$ cat src/rtl/memory_be.sv
// memory_be: parametrised single-port synchronous RAM with per-byte write
// enables, a registered read port and a hardware clear sequencer that zeroes
// the array after reset release or on a clr request.
module memory_be #(
  parameter  int DATA_WIDTH = 32,
  parameter  int ADDR_WIDTH = 5,
  localparam int NB         = DATA_WIDTH / 8
) (
  input  logic                  clk,
  input  logic                  reset_n,
  input  logic                  cen,
  input  logic                  wen,
  input  logic [NB-1:0]         be,
  input  logic [ADDR_WIDTH-1:0] addr,
  input  logic [DATA_WIDTH-1:0] din,
  input  logic                  clr,
  output logic [DATA_WIDTH-1:0] dout,
  output logic                  busy
);

  localparam int DEPTH = 2 ** ADDR_WIDTH;
  localparam logic [ADDR_WIDTH-1:0] LAST_ADDR = ADDR_WIDTH'(DEPTH - 1);

  typedef enum logic {
    ST_CLEAR,
    ST_IDLE
  } state_t;

  state_t                  state_q;
  logic [ADDR_WIDTH-1:0]   clr_addr_q;
  logic [DATA_WIDTH-1:0]   dout_q;

  logic [DATA_WIDTH-1:0]   mem [DEPTH];

  logic [NB-1:0]           mem_we;
  logic [ADDR_WIDTH-1:0]   mem_waddr;
  logic [DATA_WIDTH-1:0]   mem_wdata;

  // Select the single write port owner: the clear sequencer or the user.
  always_comb begin
    // NOTE: every signal gets a default first so no path leaves it unassigned,
    // which would otherwise infer a latch.
    mem_we    = '0;
    mem_waddr = clr_addr_q;
    mem_wdata = '0;
    if (state_q == ST_CLEAR) begin
      mem_we = '1;
    end else if (!clr && cen && wen) begin
      mem_we    = be;
      mem_waddr = addr;
      mem_wdata = din;
    end
    // Reset alone must never modify the array, even with the clock running.
    if (!reset_n) begin
      mem_we = '0;
    end
  end

  // Storage array with byte-lane write enables.
  // NOTE: the array has no reset; it is zeroed by the clear sequencer instead,
  // which keeps it mappable onto RAM macros.
  always_ff @(posedge clk) begin
    for (int k = 0; k < NB; k++) begin
      if (mem_we[k]) begin
        mem[mem_waddr][8*k +: 8] <= mem_wdata[8*k +: 8];
      end
    end
  end

  // Clear sequencer state, clear address counter and registered read data.
  always_ff @(posedge clk or negedge reset_n) begin
    if (!reset_n) begin
      // NOTE: sequential state is updated with non-blocking assignments only,
      // so every register samples pre-edge values regardless of block order.
      state_q    <= ST_CLEAR;
      clr_addr_q <= '0;
      dout_q     <= '0;
    end else begin
      case (state_q)
        ST_CLEAR: begin
          dout_q     <= '0;
          clr_addr_q <= clr_addr_q + 1'b1;
          if (clr_addr_q == LAST_ADDR) begin
            state_q <= ST_IDLE;
          end
        end
        default: begin
          if (clr) begin
            state_q    <= ST_CLEAR;
            clr_addr_q <= '0;
            dout_q     <= '0;
          end else if (cen && !wen) begin
            dout_q <= mem[addr];
          end else begin
            dout_q <= '0;
          end
        end
      endcase
    end
  end

  assign dout = dout_q;
  assign busy = (state_q == ST_CLEAR);

endmodule

$ cat config.mk
export PLATFORM = asap7
export DESIGN_NAME = memory_be
export DESIGN_NICKNAME = d
export VERILOG_FILES = /design/src/rtl/memory_be.sv
export SDC_FILE = /design/constraint.sdc
export NUM_CORES = 1
export LEC_CHECK = 0
export BUFFER_PORTS_ARGS = -buffer_cell BUFx2_ASAP7_75t_R
export CAP_MARGIN = 20
export CORE_MARGIN = 1
export CORE_UTILIZATION = 60
export CORNER = WC
export DETAILED_ROUTE_END_ITERATION = 10
export GPL_TIMING_DRIVEN = 0
export PLACE_DENSITY = 0.79
export SETUP_SLACK_MARGIN = 15.0
export SLEW_MARGIN = 0
export SYNTH_ARGS = -nofsm -noshare
export SYNTH_HDL_FRONTEND = slang
export SYNTH_SLANG_ARGS = --single-unit
$ cat constraint.sdc
# times in ps, capacitances in fF
create_clock -name clk -period 592 [get_ports clk]
set_clock_uncertainty 5 [all_clocks]
set_input_delay 29.6 -clock clk [delete_from_list [all_inputs] [get_ports clk]]
set_output_delay 29.6 -clock clk [all_outputs]
set_load 0.5 [all_outputs]
; Yosys cells after proc, flatten, opt, wreduce, memory -nomap -nowiden
; Memories as Yosys holds them, arrays and structs flattened.
; Index checks and enable logic that the tools add are counted.
[totals]
memories = 1
ramBits = 1024
regBits = 38
input_bits = 46
latch_bits = 0
romBits = 0
elab_cells = 36
[memory_table]
columns = name, words, word_bits, read_ports, rd_ports_with_merged_regs, write_ports, line_no
row1 = mem, 32, 32, 1, 0, 1, 33  ; logic [DATA_WIDTH-1:0] mem [DEPTH];
[classes]
div = 0
add_sub_neg = 1
shifts = 0
eq_ne = 2
n_mux = 23
mul = 0
n_bitwise = 1
reduce_logical = 5
order_cmp = 0
[ops]
columns = operator, n
row1 = $mux W32, 5
row2 = $mux W5, 4
row3 = $mux W4, 3
row4 = $mux W1, 11
row5 = $add A5 B1 Y5 const B, 1
row6 = $eq A5 B5 Y1 const B, 1
row7 = $logic_and A1 B1 Y1, 3
row8 = $logic_not A1 Y1, 2
row9 = $ne A2 B2 Y1 const B, 1
row10 = $not A1 Y1, 1

; Longest topological paths before layout
; Gate-level depths: netlist of run 1.
[depth]
ltp_word = 8
ltp_mapped = 10

; Worst setup path after synthesis of run 1
; No wires, ideal clock.
[synth_timing]
kind = reg2reg
start = register state_q
end = memory mem[24][0]
path_stages_with_launch = 10
t_arrival_ps = 479.3
slack_ps = 79.2
setup_ps = 28.5
period_less_slack_ps = 512.8
path_buffers = 4
required_time_ps = 558.5
cell_sequence = DFFASRHQNx1 > OR2x2 > BUFx6f > OR3x1 > BUFx6f > AOI22x1 > BUFx3 > BUFx2 > AND5x1 > AO21x2
[synth_between]
elab_chain_len = 4
[synth_rtl]
columns = element, line_no
row1 = start: declaration, 29  ; state_t state_q;
row2 = start signal: assignment, 75  ; state_q <= ST_CLEAR;
row3 = start signal: assignment, 84  ; state_q <= ST_IDLE;
row4 = start signal: assignment, 89  ; state_q <= ST_CLEAR;
row5 = $mux W4, 46  ; if (state_q == ST_CLEAR) begin
row6 = $mux W4, 54  ; if (!reset_n) begin
row7 = $mux W1, 64  ; if (mem_we[k]) begin
row8 = $mux W1 (implied by the code), 65  ; mem[mem_waddr][8*k +: 8] <= mem_wdata[8*k +: 8];
row9 = end: declaration, 33
; Parallel ways exist; a longest one is shown, timed or not.

; Final worst setup path of run 1
[layout_timing]
start = register state_q
end = memory mem[15][18]
; The elaborated chain is that of the path after synthesis.

==> key figures, run 1 <==
Floorplanning
  • Die area: 0.00146 mm²
  • Starting density of the core: 0.602
  • Row count: 134
  • Die Wd: 38.3 µm
  • I/O pin count: 79
  • Placeable Area: 0.00131 mm²
  • Chip Height: 38.3 µm

Layout
  • Layout fillers: 6680
  • Multi-input logic area: 396 µm²
  • Storage cell area: 313 µm²
  • Nets: 6310
  • Area delta synth->final: 7.73%
  • Non-filler instance count after layout: 6650
  • Post-route design area: 850 µm²
  • Proportion of layout cells with a drive suffix above 1: 0.323
  • Ant diodes: 0

Run status
  • Failing checks: setup timing
  • Status: finished, violations left

Placed design
  • Detailed Place HPWL: 22900 µm
  • RePlAce Congestion: 0.749
  • Dpl cells: 6398
  • Buffers on Ports: 47
  • Place WS: -48.9 ps
  • Placed cell area: 804 µm²

Timing
  • Final WS setup: -2.84 ps
  • Hold Fails Final Rpt: 0
  • RSZ-0062 raised after global routing: yes
  • Worst-Margin Slew: 186 ps
  • Fin. max-slew vios: 0
  • Fin crit share: 1.00
  • Setup_tns: -11.5 ps
  • Relative slew slack: 0.418
  • Fmax: 1.68 GHz
  • Setup violations, final: 6
  • Minimum clock period: 595 ps

Global routing
  • Grt ovf: 0
  • Number of global-route vias before repair: 56900
  • Total GRT Usage: 0.236
  • First-pass GRT wire length: 40200 µm
  • Pin count of the biggest net entering global routing: 25

Synth
  • Dominant synthesized flop cell: DFFHQNx1
  • Cells after synthesis: 5976
  • Post-synth ARST share: 0.0358
  • Yosys warns: 1
  • Sequential-to-total area share from yosys stat: 0.397
  • Synth Cell Area: 789 µm²
  • Post-Syn Area per Cell: 0.132 µm²
  • Cell taking the most area after synthesis: DFFHQNx1
  • Count leader, synth: DFFHQNx1
  • Unique masters post-synth: 38
  • Post-synth top cells: 1024 x DFFHQNx1, 788 x AND4x1, 784 x AOI21x1
  • Top cells by area, synth: DFFHQNx1 38%, AOI21x1 12%, AND4x1 10%
  • Synth top area share: 0.378
  • Number of synthesized register bits: 1062

Setup path
  • Crit Path Max Fanout: 9
  • Crit path kind: flop to flop
  • Critical Path AT: 723 ps
  • Crit path launch type: flop
  • CP endpoint kind: flop
  • Required @ worst endpoint: 720 ps

Pwr
  • Static leakage: 10300 nW
  • Design Power: 7.51 mW
  • Worst IR Drop VDD: 4.08 mV
  • Power per cell area: 8840 mW/mm²

Routing
  • Wire per inst: 4.59 µm
  • Drt drc: 0
  • Antenna Violating Nets Remaining: 0
  • Vias: 70100
  • Initial DRT Pass Iterations: 5
  • First-iteration detailed-routing DRC count: 2302
  • Detailed Route WL: 30600 µm
  • Via-per-instance ratio: 10.5

Clock tree
  • CTS tree: done
  • Clk sinks: 1062
  • Worst-path clk slew: 28 ps
  • Clock insertion delay at the later pin of the skew report: 172 ps
  • Cts bufs inserted: 58
  • Root Buffer: BUFx8
  • CTS max path bufs: 3
  • H-Tree Depth: 2

Flow run
  • MaxCap Viol Count: 0

Min path
  • Worst Hold Class: input port to flop
## final timing paths
path | start | to | slack (ps) | depth (start not counted)
worst max-delay path | state_q | mem[15][18] | -3 | 9
worst min-delay path | din[2] | mem[5][2] | 5 | 6
worst max register to register | state_q | mem[15][18] | -3 | 9
worst min register to register | mem[1][2] | mem[1][2] | 72 | 1
max in group asynchronous | reset_n | dout[0] | 476 | 9
min in group asynchronous | reset_n | dout[27] | 18 | 8
## routing by layer
| metal | part of all wire | wire (µm) | GRT usage | up-vias |
|---|---|---|---|---|
| M2 | 0.25 | 7640 | 0.474 | 36400 |
| M4 | 0.23 | 6970 | 0.149 | 1646 |
| M1 | - | - | - | 22300 |
| M7 | 0.00082 | 25 | 0.00278 | - |
| M6 | 0.0065 | 199 | 0 | 10 |
| M5 | 0.079 | 2410 | 0.106 | 173 |
| M3 | 0.44 | 13300 | 0.442 | 9467 |
## flip-flops by register name, indices dropped and copies added, names as in the netlist
register and cells:
dout 32, state_q 1, clr_addr_q 5, mem 1024
## worst max-delay path, cell delays in order, from the launching register on
cell and delay, ps:
DFFASRHQNx1 123, OR2x2 51, BUFx6f 32, OR3x1 50, BUFx6f 35, AO221x2 78
BUFx6f 45, OR3x1 62, BUFx6f 42, AOI21x1 20
## area by class of cell
class,instances,share of cell area
clock buffers,92,0.0285
tie cells,38,0.00196
clock inverters,18,0.00201
multi-input cells,3725,0.466
inverters,351,0.0181
well taps,336,0.0115
flip-flops and latches,1062,0.368
plain buffers,837,0.0860
repair buffers,191,0.0175
## cells in the final DEF, fill, tap and decap left out, drive strengths merged
cell,count
AND2,16
AND3,38
AND4,788
AND5,243
AO21,297
AO211,9
AO22,4
AO221,9
AO222,32
AO31,4
AO32,1
AO33,32
AOI21,784
AOI22,7
BUF,1120
CKINVDC,1
DFFASRHQN,38
DFFHQN,1024
INV,368
NAND2,467
NOR2,4
OA21,90
OA211,347
OA31,4
OAI21,141
OR2,138
OR3,225
OR4,43
TIEHI,38
XNOR2,2
## through the flow
| step | hold WS (ps) | util |
|---|---|---|
| 2_1_floorplan | -3.65 | - |
| 3_3_place_gp | 71.2 | 0.613 |
| 3_5_place_dp | 39.6 | 0.614 |
| 6_report | 4.68 | 0.648 |
| 5_1_grt | 1.14 | 0.648 |
| 4_1_cts | 1.14 | 0.643 |
## logic make-up after synthesis
kind of cell              after synthesis  synth area share
other                                   1         0.0000554
xor gates and xnor gates                2          0.000407
DFF                                  1062             0.397
AOI/OAI and AO/OA                    1761             0.257
buffers and inverters                1188             0.103
and+or+nand+nor                      1962             0.242
## where the power goes
| part | total (mW) | switching, mW | leakage [nW] | internal, mW |
|---|---|---|---|---|
| clock | 1.31 | 0.623 | 541 | 0.686 |
| combinational | 2.89 | 1.77 | 6570 | 1.11 |
| sequential | 3.31 | 0.509 | 3230 | 2.80 |
| total | 7.51 | 2.91 | 10300 | 4.59 |
## repair_timing
| item | 4_1_cts | 5_1_grt |
|---|---|---|
| pin swaps | 1 | 16 |
| setup endpoints to repair | 1023 | 973 |
| hold buffers | 107 | 0 |
| endpoints found under the hold margin | 428 | 0 |
| resized for setup | 171 | 234 |
| setup buffers | 7 | 20 |
| cloned | 0 | 8 |
Power figures use the tool's default switching activity.
==> inputs of run 2 (changes only) <==
- ABC_AREA: unset -> 1
==> run 2 against run 1 <==
The run still ends with setup timing unresolved. Combinational power is 34% lower. Synthesized area is 29% higher. Worst setup slack worse by 15 ps. Core utilization is 0.099 points higher. Global-route usage is 3.2 points lower. Sequential share of layout area is 8.3 points lower. Final cell count is 30% higher. Critical endpoint is now mem[30][4].
==> key figures, run 2 <==
Clock tree
  • H-Tree Depth: 3
  • Clock insertion delay at the later pin of the skew report: 156 ps
  • Cts bufs inserted: 66
  • Worst-path clk slew: 24 ps
  • Clk sinks: 1062
  • CTS tree: done
  • CTS max path bufs: 3
  • Root Buffer: BUFx8

Routing
  • Vias: 75500
  • Initial DRT Pass Iterations: 8
  • Antenna Violating Nets Remaining: 0
  • Drt drc: 0
  • Via-per-instance ratio: 8.74
  • Wire per inst: 3.83 µm
  • M3 WL post-DR: 15800 µm
  • First-iteration detailed-routing DRC count: 1387
  • Detailed Route WL: 33100 µm
  • M4 wire len: 5480 µm
  • M2 Wirelength: 9970 µm

Layout
  • Max FFs per register: 1024
  • Ant diodes: 0
  • Area delta synth->final: 7.80%
  • Commonest non-fill, non-tap cell in the layout: OAI21x1
  • Post-route design area: 0.00110 mm²
  • Layout fillers: 8354
  • Nets: 8259
  • Commonest non-fill, non-tap cells in the layout: 1373 x OAI21x1, 1074 x INVx1, 1064 x NAND2x1
  • Proportion of layout cells with a drive suffix above 1: 0.200
  • Biggest register: mem

Setup path
  • Crit path launch type: flop
  • Worst-path cell with the longest stage delay: DFFASRHQNx1
  • Critical Path AT: 743 ps
  • Crit path kind: flop to flop
  • CP endpoint kind: flop
  • Crit Path Max Fanout: 10
  • Crit path cell chain: BUFx6f, NOR2x2, INVx3, OAI21x1, NAND2x2, NAND3x1, NOR2x2, BUFx4f, NAND3x1, NAND2x2
  • WP buf/inv: 3
  • CP max stage delay: 99 ps
  • Required @ worst endpoint: 726 ps
  • Worst path top cell family by delay: simple AND/OR/NAND/NOR gates

Pwr
  • Sw Share: 0.403
  • Psw: 2.06 mW
  • Gate power share: 0.375
  • Sequential share of power: 0.349
  • Power per cell area: 4670 mW/mm²
  • Power Internal: 3.04 mW
  • Worst IR Drop VDD: 3.81 mV
  • Static leakage: 12500 nW
  • Clock share of power: 0.277

Floorplanning
  • Row count: 152
  • Die area: 0.00186 mm²
  • I/O pin count: 79
  • Placeable Area: 0.00169 mm²
  • Starting density of the core: 0.602
  • Die Wd: 43.2 µm
  • Chip Height: 43.2 µm

Placed design
  • Detailed Place HPWL: 24500 µm
  • Buffers on Ports: 73
  • RePlAce Congestion: 0.713
  • Placed cell area: 0.00104 mm²

Synth
  • Sequential-to-total area share from yosys stat: 0.308
  • Post-synth top cells: 1373 x OAI21x1, 1075 x INVx1, 1066 x NAND2x1
  • Post-Syn Area per Cell: 0.130 µm²
  • Yosys warns: 1
  • Count leader, synth: OAI21x1
  • Synth top area share: 0.294
  • Cells after synthesis: 7825
  • Dominant synthesized flop cell: DFFHQNx1
  • Simple-gate share of the synthesized area: 0.325
  • Number of synthesized register bits: 1062
  • Cell taking the most area after synthesis: DFFHQNx1
  • Post-synthesis compound-gate area fraction: 0.252
  • Post-synth ARST share: 0.0358
  • Top cells by area, synth: DFFHQNx1 29%, NAND3x1 16%, OAI21x1 16%
  • Synth Cell Area: 0.00102 mm²
  • XOR/XNOR Fraction of Synth Area: 0
  • Unique masters post-synth: 33
  • Adder-cell area share of the yosys netlist: 0
  • Combinational family with the most area after synthesis: simple AND/OR/NAND/NOR gates

Timing
  • RSZ-0062 raised after global routing: yes
  • Setup_tns: -444 ps
  • Final WS setup: -17.4 ps
  • Fin crit share: 1.03
  • Relative slew slack: 0.414
  • Hold Fails Final Rpt: 0
  • Fin. max-slew vios: 0
  • Minimum clock period: 609 ps
  • Setup violations, final: 128
  • Worst-Margin Slew: 187 ps
  • Fmax: 1.64 GHz

Global routing
  • Total GRT Usage: 0.205
  • Number of global-route vias before repair: 64300
  • Pin count of the biggest net entering global routing: 24
  • First-pass GRT wire length: 44500 µm
  • Grt ovf: 0

Run status
  • Failing checks: setup timing
  • Status: finished, violations left

Flow run
  • MaxCap Viol Count: 0

Min path
  • Worst Hold Class: input port to flop
[run 2: cell count changes in the layout (fill, tap and decap cells not counted), sizes merged, moves of 243 or more]
cell,before,now
AOI21,784,201
AOI211,0,301
AND4,788,0
OA211,347,1
NAND3,0,1070
NAND2,467,1089
INV,368,1092
AND2,16,314
AND5,243,0
OAI21,141,1373
NOR2,4,292
[run 2: metrics by stage]
step | worst slack [ps] | utilization | power, mW | cells | hold WS [ps]
after global placement | -113 | 0.613 | 3.47 | 8316 | 80.5
after floorplan | 15.9 | - | 3.16 | 7862 | -3.65
after detailed placement | -117 | 0.613 | 3.49 | 8318 | 38.0
final | -17.4 | 0.649 | 5.12 | 8644 | 6.95
after global routing | -13.4 | 0.649 | 5.16 | 8644 | 3.80
after CTS | -4.14 | 0.640 | 4.95 | 8546 | 0.115
[run 2: layer usage]
metal,global-route usage,share of wire,up-vias
M5,0.0599,0.048,134
M6,0.000660,0.0073,2
M2,0.423,0.30,41800
M7,0,0,-
M4,0.111,0.17,992
M1,-,-,25900
M3,0.411,0.48,6783
[run 2: final timing paths]
path                            start  slack (ps)       endpoint  cells past startpoint
max reg2reg                   state_q         -17     mem[30][4]                     10
min reg2reg                mem[18][3]          87     mem[18][3]                      3
min                            din[5]           7      mem[7][5]                      6
min in group asynchronous     reset_n          22  clr_addr_q[3]                      6
max                           state_q         -17     mem[30][4]                     10
max in group asynchronous     reset_n         391       dout[28]                      8
[run 2: final cells by class]
class                           count  area (µm²)  share of cell area
Clock inverter                     13        1.34             0.00122
Multi-Input combinational cell   4895         589               0.537
Tap cell                          381        11.1              0.0101
Sequential cell                  1062         313               0.285
Timing Repair Buffer              283        24.5              0.0223
Buffer                            787        80.9              0.0738
Clock buffer                      105        27.7              0.0252
Inverter                         1080        47.6              0.0434
Tie cell                           38        1.66             0.00152
[run 2: repair_timing]
action                     in CTS  in global routing
resized for setup             230                279
hold endpoints to repair      108                  4
pin swaps                      32                 77
hold buffers                   58                  3
setup buffers                  48                 76
setup endpoints to repair    1051               1022
gates cloned                    4                 19
[run 2: cell families (layout without fill, tap and decap cells)]
group                  after synthesis  count (layout)
and+or+nand+nor                   2803            2803
buffers and inverters             1867            2268
AOI/OAI and AO/OA                 2092            2092
DFF                               1062            1062
other                                1              38
[run 2: worst min-delay path: cells and delay by family]
family        cells  cell delay (ps)
buf+inv           3               91
simple gates      3               66
[run 2: power by group through the flow]
stage          sequential (mW)  clock, mW  combinational [mW]
6_report                  1.79       1.42                1.92
5_1_grt                   1.79       1.45                1.93
4_1_cts                   1.79       1.39                1.77
3_5_place_dp              1.84          0                1.65
3_3_place_gp              1.84          0                1.63
2_1_floorplan             1.83          0                1.33
